## src/rtl/present_ti_compress_pkg.sv

```systemverilog
// Shared constants, pipeline stage state types and the cf_in bit-index mapping
// for the threshold-implementation PRESENT S-box share compressor.
package present_ti_compress_pkg;

  localparam int NUM_COORD = 4;
  localparam int NUM_SHARE = 3;
  localparam int NUM_CF    = 36;
  localparam int RND_W     = 8;

  typedef enum logic {
    ST_EMPTY = 1'b0,
    ST_FULL  = 1'b1
  } stage_state_t;

  typedef struct packed {
    stage_state_t s1;
    stage_state_t s2;
  } pipe_state_t;

  // Term of coordinate m produced for shares i, j (both 1-based) inside cf_in.
  function automatic logic [5:0] cf_index(input int m, input int i, input int j);
    return 6'(9 * m + 3 * (i - 1) + (j - 1));
  endfunction

endpackage

```

## src/rtl/present_ti_compress_bit.sv

```systemverilog
// One S-box output coordinate: folds 9 component-function terms into 3 shares,
// optionally re-masked with two fresh random bits whose XOR cancels across shares.
module ti_compress_bit
  import present_ti_compress_pkg::*;
#(
  parameter int REFRESH = 1
) (
  input  logic [8:0] terms,
  input  logic [1:0] rnd,
  output logic [2:0] sh
);

  logic [NUM_SHARE-1:0] raw;

  for (genvar s = 0; s < NUM_SHARE; s++) begin : g_raw
    assign raw[s] = ^terms[3*s +: 3];
  end

  if (REFRESH != 0) begin : g_refresh
    assign sh = raw ^ {rnd[0] ^ rnd[1], rnd[1], rnd[0]};
  end else begin : g_bypass
    logic unused_rnd;
    assign unused_rnd = ^rnd;
    assign sh         = raw;
  end

endmodule

```

## src/rtl/present_ti_compress.sv

```systemverilog
// Two-stage valid/ready pipeline: stage 1 registers the raw TI terms as a glitch
// barrier, stage 2 registers the compressed (and refreshed) output shares.
module present_ti_compress
  import present_ti_compress_pkg::*;
#(
  parameter int REFRESH = 1
) (
  input  logic                clk,
  input  logic                rst,
  input  logic [NUM_CF-1:0]   cf_in,
  input  logic                in_valid,
  output logic                in_ready,
  input  logic [RND_W-1:0]    rnd,
  output logic [NUM_COORD-1:0] sh1,
  output logic [NUM_COORD-1:0] sh2,
  output logic [NUM_COORD-1:0] sh3,
  output logic                out_valid,
  input  logic                out_ready
);

  // Handshake: a transfer happens on a cycle where valid and ready are both
  // high at the rising edge; ready never looks at the same-side valid.
  stage_state_t s1_state_q, s1_state_d;
  stage_state_t s2_state_q, s2_state_d;
  pipe_state_t  dbg_state;

  logic [NUM_CF-1:0]    cf_q, cf_d;
  logic [RND_W-1:0]     rnd_q, rnd_d;
  logic [NUM_COORD-1:0] sh1_q, sh1_d, sh2_q, sh2_d, sh3_q, sh3_d;
  logic [1:0]           occ_q, occ_d;

  logic s1_valid, s2_valid, s1_adv, in_fire, out_fire;
  logic [NUM_COORD-1:0] c_sh1, c_sh2, c_sh3;

  // State register process.
  always_ff @(posedge clk) begin
    if (rst) begin
      s1_state_q <= ST_EMPTY;
      s2_state_q <= ST_EMPTY;
      cf_q       <= '0;
      rnd_q      <= '0;
      sh1_q      <= '0;
      sh2_q      <= '0;
      sh3_q      <= '0;
      occ_q      <= '0;
    end else begin
      s1_state_q <= s1_state_d;
      s2_state_q <= s2_state_d;
      cf_q       <= cf_d;
      rnd_q      <= rnd_d;
      sh1_q      <= sh1_d;
      sh2_q      <= sh2_d;
      sh3_q      <= sh3_d;
      occ_q      <= occ_d;
    end
  end

  // Output / handshake process: everything here derives from registered state
  // plus the opposite-side handshake input.
  always_comb begin
    s1_valid  = (s1_state_q == ST_FULL);
    s2_valid  = (s2_state_q == ST_FULL);
    s1_adv    = s1_valid & (!s2_valid | out_ready);
    in_ready  = !s1_valid | !s2_valid | out_ready;
    in_fire   = in_valid & in_ready;
    out_fire  = s2_valid & out_ready;
    out_valid = s2_valid;
    sh1       = sh1_q;
    sh2       = sh2_q;
    sh3       = sh3_q;
    dbg_state = '{s1: s1_state_q, s2: s2_state_q};
  end

  // Next-state process.
  always_comb begin
    s1_state_d = s1_state_q;
    s2_state_d = s2_state_q;
    case (s1_state_q)
      ST_EMPTY: if (in_fire) s1_state_d = ST_FULL;
      ST_FULL:  if (s1_adv && !in_fire) s1_state_d = ST_EMPTY;
      default:  s1_state_d = ST_EMPTY;
    endcase
    case (s2_state_q)
      ST_EMPTY: if (s1_adv) s2_state_d = ST_FULL;
      ST_FULL:  if (out_fire && !s1_adv) s2_state_d = ST_EMPTY;
      default:  s2_state_d = ST_EMPTY;
    endcase
  end

  for (genvar m = 0; m < NUM_COORD; m++) begin : g_coord
    logic [8:0] terms;
    logic [2:0] sh;
    for (genvar i = 1; i <= NUM_SHARE; i++) begin : g_i
      for (genvar j = 1; j <= NUM_SHARE; j++) begin : g_j
        assign terms[3*(i-1) + (j-1)] = cf_q[cf_index(m, i, j)];
      end
    end
    ti_compress_bit #(.REFRESH(REFRESH)) u_bit (
      .terms (terms),
      .rnd   (rnd_q[2*m +: 2]),
      .sh    (sh)
    );
    assign c_sh1[m] = sh[0];
    assign c_sh2[m] = sh[1];
    assign c_sh3[m] = sh[2];
  end

  // Data registers move only on their stage's load enable, so idle cycles never
  // toggle share logic.
  always_comb begin
    cf_d  = cf_q;
    rnd_d = rnd_q;
    sh1_d = sh1_q;
    sh2_d = sh2_q;
    sh3_d = sh3_q;
    if (in_fire) begin
      cf_d  = cf_in;
      rnd_d = rnd;
    end
    if (s1_adv) begin
      sh1_d = c_sh1;
      sh2_d = c_sh2;
      sh3_d = c_sh3;
    end
  end

  always_comb begin
    occ_d = occ_q;
    case ({in_fire, out_fire})
      2'b10:   occ_d = occ_q + 2'd1;
      2'b01:   occ_d = occ_q - 2'd1;
      default: occ_d = occ_q;
    endcase
  end

  occ_consistent: assert property (@(posedge clk) disable iff (rst)
    (occ_q != 2'd3) &&
    (occ_q == ({1'b0, dbg_state.s1 == ST_FULL} + {1'b0, dbg_state.s2 == ST_FULL})));

endmodule

```

## config.mk

```make
export PLATFORM = asap7
export DESIGN_NAME = present_ti_compress
export DESIGN_NICKNAME = d
export VERILOG_FILES = /design/src/rtl/present_ti_compress_pkg.sv /design/src/rtl/present_ti_compress_bit.sv /design/src/rtl/present_ti_compress.sv
export SDC_FILE = /design/constraint.sdc
export NUM_CORES = 1
export LEC_CHECK = 0
export BUFFER_PORTS_ARGS = -buffer_cell BUFx2_ASAP7_75t_R
export CORE_ASPECT_RATIO = 0.9
export CORE_MARGIN = 1.5
export CORE_UTILIZATION = 55
export CORNER = WC
export DETAILED_ROUTE_END_ITERATION = 8
export PLACE_DENSITY = 0.8
export SYNTH_ARGS = -nofsm -noshare
export SYNTH_HDL_FRONTEND = slang
export SYNTH_SLANG_ARGS = --single-unit
```

## constraint.sdc

```tcl
# times in ps, capacitances in fF
create_clock -name clk -period 900 [get_ports clk]
set_input_delay 135 -clock clk [delete_from_list [all_inputs] [get_ports clk]]
set_output_delay 135 -clock clk [all_outputs]
set_load 1 [all_outputs]
```

==> impl_results.md, run 1 <==
* CTS-repair resized insts at 0
* Mapped Cells at 307
* Synthesized area per cell at 0.143 sq um
* Vias in the first global route at 2185
* Status: completed
* Post-detail-place hpwl at 436 um
* Wire per inst at 1.65 um
* LEAKAGE at 475 nW
* Setup clock skew after layout at 9.19 ps
* Clock Pin Slew Worst Setup and Hold Paths at 45 ps
* Maximum root-to-sink buffer count at 2
* H-tree depth at 3
* Commonest cells in the netlist: DFFHQNx1, NAND2x1, OA211x2, BUFx3, XNOR2x2
* Die area at 142 sq um
* Kind of critical path: reg2reg
* Crit start category: register
* Syn nets at 355
* Die H at 11.5 um
* Global placer's final weighted congestion at 0.497
* Initial DRC Count at 27
* Nets at 354
* Setup TNS at 0 ps
* Fillers at 405
* I/O Buffers at 61
* RSZ-0062 raised after global routing: false
* Grt total ovfl at 0
* Max Slew Vio Count at 0
* Fmax at 2.02 GHz
* Post-synth top area share at 0.386
* Vias at 2297
* Final Critical Period at 495 ps
* Pre-CTS setup slack at 346 ps
* Nature of the critical path endpoint: register
* Area grow syn2layout at 0.897%
* Slack of the critical path at 405 ps
* Post-synth ARST share at 0
* Hold path start: rst
* Logic pwr share at 0.203
* Row cnt at 30
* CP peak stage delay at 117 ps
* Critical path data required time at 983 ps
* Post-synthesis sequential area ratio at 0.386
* Worst EP arrival at 579 ps
* Drt drc at 0
* Unique cell type count in the Yosys netlist at 17
* N_diodes at 0
* Mapped cell area at 43.9 sq um
* CTS Buf Count at 9
* Area leader, netlist: DFFHQNx1
* Worst vdd ir at 0.000965 V
* Drt first pass iters at 4
* R2R Path Start: s1_state_q
* Share of cells above drive strength 1 at 0.572
* Antenna-violating nets left at 0
* Internal power at 0.109 mW
* Slew margin rel. at 0.214
* Worst-path fanout max at 53
* Worst Hold Path Cells at 2
* Top_reg_cell synth: DFFHQNx1
* First-pass GRT wire length at 1010 um
* CTS Root Cell: BUFx2
* Crit-path cells: OR3x1 > NAND2x2 > BUFx6f > NAND2x1 > OA211x2
* CP max stage cell: NAND2x2
* Die width at 12.4 um
* Buf/Inv on CP at 1
* Hold_buf cts at 0
* #FFs+latches synth at 58
* Pwr dens at 3250 nW/um^2
* Worst skew pair latency at 92 ps
* R2R Setup Slk at 405 ps
* Sequential share of power at 0.478
* Yosys warning total at 1
* CTS tree: built
* Worst Hold Class: in2reg
* R2R depth at 5
* Worst-Margin Slew at 251 ps
* Post-CTS Setup Bufs at 0
* Sw Share at 0.241
* Most numerous cell in the Yosys netlist: DFFHQNx1
* Final setup violation count at 0
* Clock power share at 0.320
* Capturing point of the worst reg2reg path: rnd_q[6]
* Vias per cell at 6.19
* Hold Path Sink: s1_state_q
* Net switching power at 0.0347 mW
* Final Cycle Share at 0.550
* I/O pin count at 62
* Final hold viol count at 0
* CP top delay family: simple AND/OR/NAND/NOR gates
* Routed WL at 612 um
* Max_cap viols at 0
* Clock Sinks at 58
* Core box area at 76.1 sq um
* Initial Util at 0.576
* Gr usage total at 0.0551
* Top cells by area, synth: DFFHQNx1, OA211x2, NAND2x1
* Largest net degree at the start of global routing at 57
-- final cells by class --
cell class / count / area [sq um] / area share
Clock buffer: 14 / 1.59 / 0.0359
Clock inverter: 2 / 0.146 / 0.00329
Inverter: 16 / 0.714 / 0.0161
Multi-Input combinational cell: 158 / 18.5 / 0.417
Sequential cell: 58 / 16.9 / 0.382
Tap cell: 60 / 1.75 / 0.0395
Timing Repair Buffer: 63 / 4.67 / 0.105
-- power by group through the flow --
stage               registers (mW)  logic, mW  clock network [mW]
global placement            0.0711     0.0291                   0
global route                0.0691     0.0307              0.0487
finish                      0.0688     0.0292              0.0460
CTS                         0.0689     0.0294              0.0467
floorplan                   0.0708     0.0322                   0
detailed placement          0.0712     0.0293                   0
-- routing by layer --
| layer | track usage | part of all wire | wire length, um |
|---|---|---|---|
| M2 | 0.127 | 0.42 | 259 |
| M3 | 0.0907 | 0.41 | 252 |
| M4 | 0.0292 | 0.10 | 63 |
| M5 | 0.0275 | 0.059 | 36 |
| M6 | 0 | 0.0016 | 1 |
| M7 | 0 | 0 | 0 |
-- per-stage QoR --
step	cell area, sq um	cells	hold WS (ps)	total power [mW]	util
floorplan	43.9	307	100	0.103	-
global placement	42.5	355	103	0.100	0.559
detailed placement	42.5	355	105	0.100	0.559
CTS	44.3	371	58.2	0.145	0.581
global route	44.3	371	53.7	0.149	0.581
finish	44.3	371	60.3	0.144	0.581
-- logic make-up (layout without fill, tap and decap cells) --
| group | Yosys count | after routing | synth area share |
|---|---|---|---|
| buf+inv | 91 | 95 | 0.193 |
| compound gates | 59 | 59 | 0.156 |
| simple gates | 59 | 59 | 0.119 |
| flops | 58 | 58 | 0.386 |
| xor+xnor | 40 | 40 | 0.146 |
-- sequential cells by signal, summed over array words and instances (netlist names) --
signal and count:
rnd_q 8, s1_state_q 1, cf_q 36, sh2 4, sh1 4, out_valid 1, sh3 4
-- placed cells by master, fill, tap and decap left out, types with 2 or more instances in the layout --
cell,netlist,routed
BUFx10,0,4
BUFx2,21,71
DFFHQNx1,58,58
INVx1,16,15
INVx3,0,2
NAND2x1,56,56
OA211x2,56,56
XNOR2x2,28,28
XOR2x2,12,12
-- how the worst max path moves through the flow --
stage,from,to,slack [ps],cells past startpoint
floorplan,out_ready,rnd_q[0],491,7
global placement,out_ready,cf_q[35],351,5
detailed placement,out_ready,rnd_q[7],346,6
CTS,s1_state_q,cf_q[28],416,5
global route,s1_state_q,cf_q[28],387,5
finish,s1_state_q,rnd_q[6],405,5
Power figures use the tool's default switching activity.
==> run 2: changes to the inputs <==
--- a/config.mk
+++ b/config.mk
@@ -5,13 +5,14 @@
 export SDC_FILE = /design/constraint.sdc
 export NUM_CORES = 1
 export LEC_CHECK = 0
+export ABC_AREA = 1
 export BUFFER_PORTS_ARGS = -buffer_cell BUFx2_ASAP7_75t_R
 export CORE_ASPECT_RATIO = 0.9
 export CORE_MARGIN = 1.5
 export CORE_UTILIZATION = 55
 export CORNER = WC
 export DETAILED_ROUTE_END_ITERATION = 8
-export PLACE_DENSITY = 0.8
+export PLACE_DENSITY = 0.81
 export SYNTH_ARGS = -nofsm -noshare
 export SYNTH_HDL_FRONTEND = slang
 export SYNTH_SLANG_ARGS = --single-unit
==> constraint.sdc (replaced) <==
# times in ps, capacitances in fF
create_clock -name clk -period 500 [get_ports clk]
set_input_delay 75 -clock clk [delete_from_list [all_inputs] [get_ports clk]]
set_output_delay 75 -clock clk [all_outputs]
set_load 1 [all_outputs]
==> impl_results.md, run 2 <==
* Post-synthesis sequential area ratio at 0.420
* Setup TNS at 0 ps
* Die H at 11.1 um
* Fillers at 389
* Post-route core utilization at 0.656
* Area grow syn2layout at 14.3%
* Final Cycle Share at 0.775
* Post-detail-place hpwl at 471 um
* Status: completed
* Hold_buf cts at 0
* Top Registers: cf_q x36, rnd_q x8
* I/O pin count at 62
* R2R depth at 5
* Share of cells above drive strength 1 at 0.553
* Post-CTS Setup Bufs at 0
* Crit-path cells: NOR2x2 > AO21x2 > BUFx6f > AOI21x1 > OA21x2
* Worst-path fanout max at 24
* Worst Hold Class: in2reg
* Worst Hold Path Cells at 3
* Top reg by flops: cf_q
* Fmax at 2.58 GHz
* Unique cell type count in the Yosys netlist at 17
* Yosys warning total at 1
* Clock Pin Slew Worst Setup and Hold Paths at 43 ps
* Drt drc at 0
* Commonest cells in the netlist: DFFHQNx1, OA21x2, AOI21x1, XOR2x2, INVx1
* Most frequent cells in the layout: BUFx2, OA21x2, DFFHQNx1
* Crit start category: register
* Worst vdd ir at 0.00156 V
* Antenna-violating nets left at 0
* CP max stage cell: DFFHQNx1
* Critical Path Stages at 5
* Wire per inst at 1.54 um
* Area share of fa/ha/maj cells after synthesis at 0
* Final hold viol count at 0
* Nets at 376
* Drt first pass iters at 2
* Final Critical Period at 388 ps
* Multi-input logic area at 20.0 sq um
* First-pass GRT wire length at 1020 um
* Total power at 0.238 mW
* Grt total ovfl at 0
* Max Slew Vio Count at 0
* Clock Sinks at 58
* Top cells by area, synth: DFFHQNx1, AOI21x1, OA21x2
* XOR/XNOR Fraction of Synth Area at 0.159
* Core box area at 70.2 sq um
* Post-placement cell count at 375
* RSZ-0062 raised after global routing: false
* #FFs+latches synth at 58
* Kind of critical path: reg2reg
* Post-synth top area share at 0.420
* Register area at 16.9 sq um
* Fin area at 46.1 sq um
* Max_cap viols at 0
* Maximum root-to-sink buffer count at 2
* Main combinational cell family by area after synthesis: compound AO/OA/AOI/OAI gates
* Largest net degree at the start of global routing at 45
* CTS Root Cell: BUFx2
* Die width at 12.0 um
* Leading cell type in the layout, fill and taps excluded: BUFx2
* Initial DRC Count at 34
* I/O Buffers at 61
* Simple-gate portion of the synthesized area at 0.0145
* CTS tree: built
* LEAKAGE at 520 nW
* Row cnt at 29
* Compound-Gate Fraction of Synth Area at 0.323
* Vias in the first global route at 2312
* Worst-Margin Slew at 216 ps
* CP peak stage delay at 106 ps
* CP top delay family: compound AO/OA/AOI/OAI gates
* Setup clock skew after layout at 7.60 ps
* Dpl cell area at 45.0 sq um
* Syn nets at 315
* Die area at 134 sq um
* Critical path data required time at 568 ps
* Top_reg_cell synth: DFFHQNx1
* N_diodes at 0
* Synthesized area per cell at 0.151 sq um
* Nature of the critical path endpoint: register
* Final std cells w/o fill at 389
* CTS Buf Count at 9
* Slew margin rel. at 0.324
* Gr usage total at 0.0589
* Buf/Inv on CP at 1
* Final setup violation count at 0
* H-tree depth at 3
* Area leader, netlist: DFFHQNx1
* Largest register FFs at 36
* Mapped Cells at 267
* Worst skew pair latency at 88 ps
* Post-synth ARST share at 0
* Vias at 2364
* Initial Util at 0.574
* Pwr dens at 5160 nW/um^2
* Mapped cell area at 40.3 sq um
* Global placer's final weighted congestion at 0.498
* CTS-repair resized insts at 0
* Vias per cell at 6.08
* Worst EP arrival at 455 ps
* Routed WL at 598 um
run 2: logic make-up (layout without fill, tap and decap cells):
| group | Yosys count | count (layout) |
|---|---|---|
| flops | 58 | 58 |
| compound gates | 120 | 120 |
| simple gates | 6 | 6 |
| buf+inv | 43 | 107 |
| xor+xnor | 40 | 40 |
run 2: report_power, final:
part | internal (mW) | total, mW | leakage [nW] | switching [mW]
Clock | 0.0229 | 0.0567 | 14.1 | 0.0337
Combinational | 0.0354 | 0.0579 | 342 | 0.0221
Sequential | 0.117 | 0.123 | 164 | 0.00637
run 2: final timing paths:
path         startpoint  slack [ps]       end
min reg2reg    cf_q[35]          87  cf_q[35]
max reg2reg   out_valid         112   cf_q[2]
max           out_valid         112   cf_q[2]
min           cf_in[35]          16  cf_q[35]
run 2: cell type report:
class | instances | share of cell area
clock buffers | 14 | 0.0231
inverters | 26 | 0.0250
multi-input cells | 166 | 0.434
flip-flops and latches | 58 | 0.367
well taps | 58 | 0.0367
repair buffers | 67 | 0.114
run 2: stage by stage:
| stage | setup slack, ps | hold WS, ps |
|---|---|---|
| 5_1_grt | 97.2 | 6.38 |
| 4_1_cts | 116 | 12.9 |
| 3_5_place_dp | 124 | 89.0 |
| 2_1_floorplan | 189 | 84.9 |
| 6_report | 112 | 15.6 |
| 3_3_place_gp | 129 | 88.0 |
run 2: worst min-delay path, cell delays in order:
cell and delay, ps:
BUFx2 25, OAI21x1 17, AOI21x1 13
run 2: routing by layer:
| layer | wire [um] | vias up | GRT usage | share of wire |
|---|---|---|---|---|
| M7 | 0 | - | 0 | 0 |
| M6 | 0 | 0 | 0 | 0 |
| M5 | 37 | 0 | 0.0297 | 0.062 |
| M4 | 58 | 39 | 0.0309 | 0.097 |
| M3 | 268 | 104 | 0.106 | 0.45 |
| M2 | 234 | 1220 | 0.123 | 0.39 |
| M1 | - | 1001 | - | - |
==> run 3: changes to the inputs <==
--- a/config.mk
+++ b/config.mk
@@ -5,14 +5,14 @@
 export SDC_FILE = /design/constraint.sdc
 export NUM_CORES = 1
 export LEC_CHECK = 0
-export ABC_AREA = 1
+export ABC_AREA = 0
 export BUFFER_PORTS_ARGS = -buffer_cell BUFx2_ASAP7_75t_R
 export CORE_ASPECT_RATIO = 0.9
 export CORE_MARGIN = 1.5
 export CORE_UTILIZATION = 55
 export CORNER = WC
 export DETAILED_ROUTE_END_ITERATION = 8
-export PLACE_DENSITY = 0.81
+export PLACE_DENSITY = 0.8
 export SYNTH_ARGS = -nofsm -noshare
 export SYNTH_HDL_FRONTEND = slang
 export SYNTH_SLANG_ARGS = --single-unit
==> constraint.sdc (replaced) <==
# times in ps, capacitances in fF
create_clock -name clk -period 387 [get_ports clk]
set_input_delay 58.05 -clock clk [delete_from_list [all_inputs] [get_ports clk]]
set_output_delay 58.05 -clock clk [all_outputs]
set_load 1 [all_outputs]
==> impl_results.md, run 3 (synthesized netlist as in run 1, its figures left out) <==
* Antenna-violating nets left at 0
* Post-CTS Setup Bufs at 0
* Leading cell type in the layout, fill and taps excluded: BUFx2
* Worst skew pair latency at 92 ps
* Final hold slack at 8.70 ps
* Net switching power at 0.0836 mW
* Total power at 0.363 mW
* Setup clock skew after layout at 8.63 ps
* Die width at 12.4 um
* Vias per cell at 6.12
* Largest net degree at the start of global routing at 35
* I/O pin count at 62
* RSZ-0062 raised after global routing: false
* Worst Hold Class: in2reg
* Area grow syn2layout at 7.45%
* CTS Buf Count at 9
* Crit start category: register
* Row cnt at 30
* Maximum root-to-sink buffer count at 2
* M4 routed WL at 68 um
* M3 wire length at 280 um
* Slack of the critical path at 15.4 ps
* Buf/Inv on CP at 1
* Crit-path cells: OR3x1 > NAND2x2 > BUFx5 > NAND2x1 > OA211x2
* N_diodes at 0
* Critical path data required time at 475 ps
* Sequential share of power at 0.440
* Clock power share at 0.362
* Initial Util at 0.576
* Largest register FFs at 36
* Setup TNS at 0 ps
* Final Critical Period at 372 ps
* Nets at 386
* Drt first pass iters at 2
* I/O Buffers at 61
* Global placer's final weighted congestion at 0.512
* Worst vdd ir at 0.00338 V
* Fillers at 390
* M2 Wirelength at 258 um
* CP peak stage delay at 95 ps
* Top Registers: cf_q x36, rnd_q x8
* Vias in the first global route at 2295
* Final hold viol count at 0
* Fmax at 2.69 GHz
* Max_cap viols at 0
* LEAKAGE at 520 nW
* Core box area at 76.1 sq um
* Routed WL at 648 um
* Post-detail-place hpwl at 479 um
* Max Slew Vio Count at 0
* Multi-input logic area at 18.5 sq um
* Nature of the critical path endpoint: register
* Register area at 16.9 sq um
* Pre-CTS setup slack at 26.0 ps
* Worst EP arrival at 460 ps
* CP top delay family: simple AND/OR/NAND/NOR gates
* Die H at 11.5 um
* Final std cells w/o fill at 402
* Clock Pin Slew Worst Setup and Hold Paths at 48 ps
* Grt total ovfl at 0
* Final setup violation count at 0
* Slew margin rel. at 0.690
* Clock Sinks at 58
* Sw Share at 0.230
* Drt drc at 0
* Worst-path fanout max at 17
* Top reg by flops: cf_q
* Kind of critical path: reg2reg
* Pwr dens at 7700 nW/um^2
* CTS tree: built
* Internal power at 0.279 mW
* Share of cells above drive strength 1 at 0.611
* Most frequent cells in the layout: BUFx2, DFFHQNx1, NAND2x1, OA211x2, XNOR2x2
* Final Cycle Share at 0.960
* CP max stage cell: DFFHQNx1
* First-pass GRT wire length at 1050 um
* CTS Root Cell: BUFx2
* Die area at 142 sq um
* Worst-Margin Slew at 99.1 ps
* H-tree depth at 3
* Initial DRC Count at 65
* Logic pwr share at 0.198
* Gr usage total at 0.0577
* Status: completed
* Vias at 2462
* Post-placement cell count at 363
* Wire per inst at 1.61 um
==> run 3: changes by cell type in the layout (fill, tap and decap cells not counted), sizes merged <==
cell	previous run	this run
AND2	1	0
AO21	5	1
AOI21	52	1
BUF	81	109
INV	26	17
NAND2	4	57
OA21	58	1
OA211	0	56
OAI21	5	0
OR3	0	1
XNOR2	4	28
XOR2	36	12
==> run 3: worst reg2reg max path: cells and delay by family, from the launching register on <==
family	cells	stage delay (ps)
AO/OA/AOI/OAI	1	54
flip-flops	1	95
AND/OR/NAND/NOR	3	148
buffers and inverters	1	71
==> run 3: worst paths after layout <==
path,from,endpoint,slack (ps),cells past startpoint
max reg2reg,s1_state_q,cf_q[25],15,5
min reg2reg,s1_state_q,out_valid,107,2
max,s1_state_q,cf_q[25],15,5
min,rst,out_valid,9,3
==> run 3: metrics by stage <==
stage / utilization / area [sq um]
floorplan: - / 43.9
global placement: 0.568 / 43.2
global route: 0.619 / 47.1
finish: 0.619 / 47.1
CTS: 0.598 / 45.5
detailed placement: 0.568 / 43.2
==> run 3: area by class of cell <==
type | count | area share
clock inverters | 1 | 0.00155
flip-flops and latches | 58 | 0.359
clock buffers | 14 | 0.0436
inverters | 16 | 0.0152
multi-input cells | 158 | 0.392
well taps | 60 | 0.0371
repair buffers | 95 | 0.152
==> run 3: metal layers <==
metal	global-route usage	part of all wire
M6	0	0
M2	0.126	0.40
M3	0.0991	0.43
M4	0.0363	0.10
M7	0	0
M5	0.0255	0.062
==> run 3: repair_timing <==
| action | in CTS | in global routing |
|---|---|---|
| gates resized for setup | 0 | 0 |
| hold buffers | 2 | 22 |
| endpoints found under the hold margin | 2 | 22 |
==> run 3: power groups by stage <==
stage / registers, mW / clock network [mW] / logic (mW)
2_1_floorplan: 0.164 / 0 / 0.0744
3_3_place_gp: 0.165 / 0 / 0.0682
3_5_place_dp: 0.165 / 0 / 0.0689
4_1_cts: 0.160 / 0.132 / 0.0694
5_1_grt: 0.161 / 0.137 / 0.0754
6_report: 0.160 / 0.131 / 0.0719
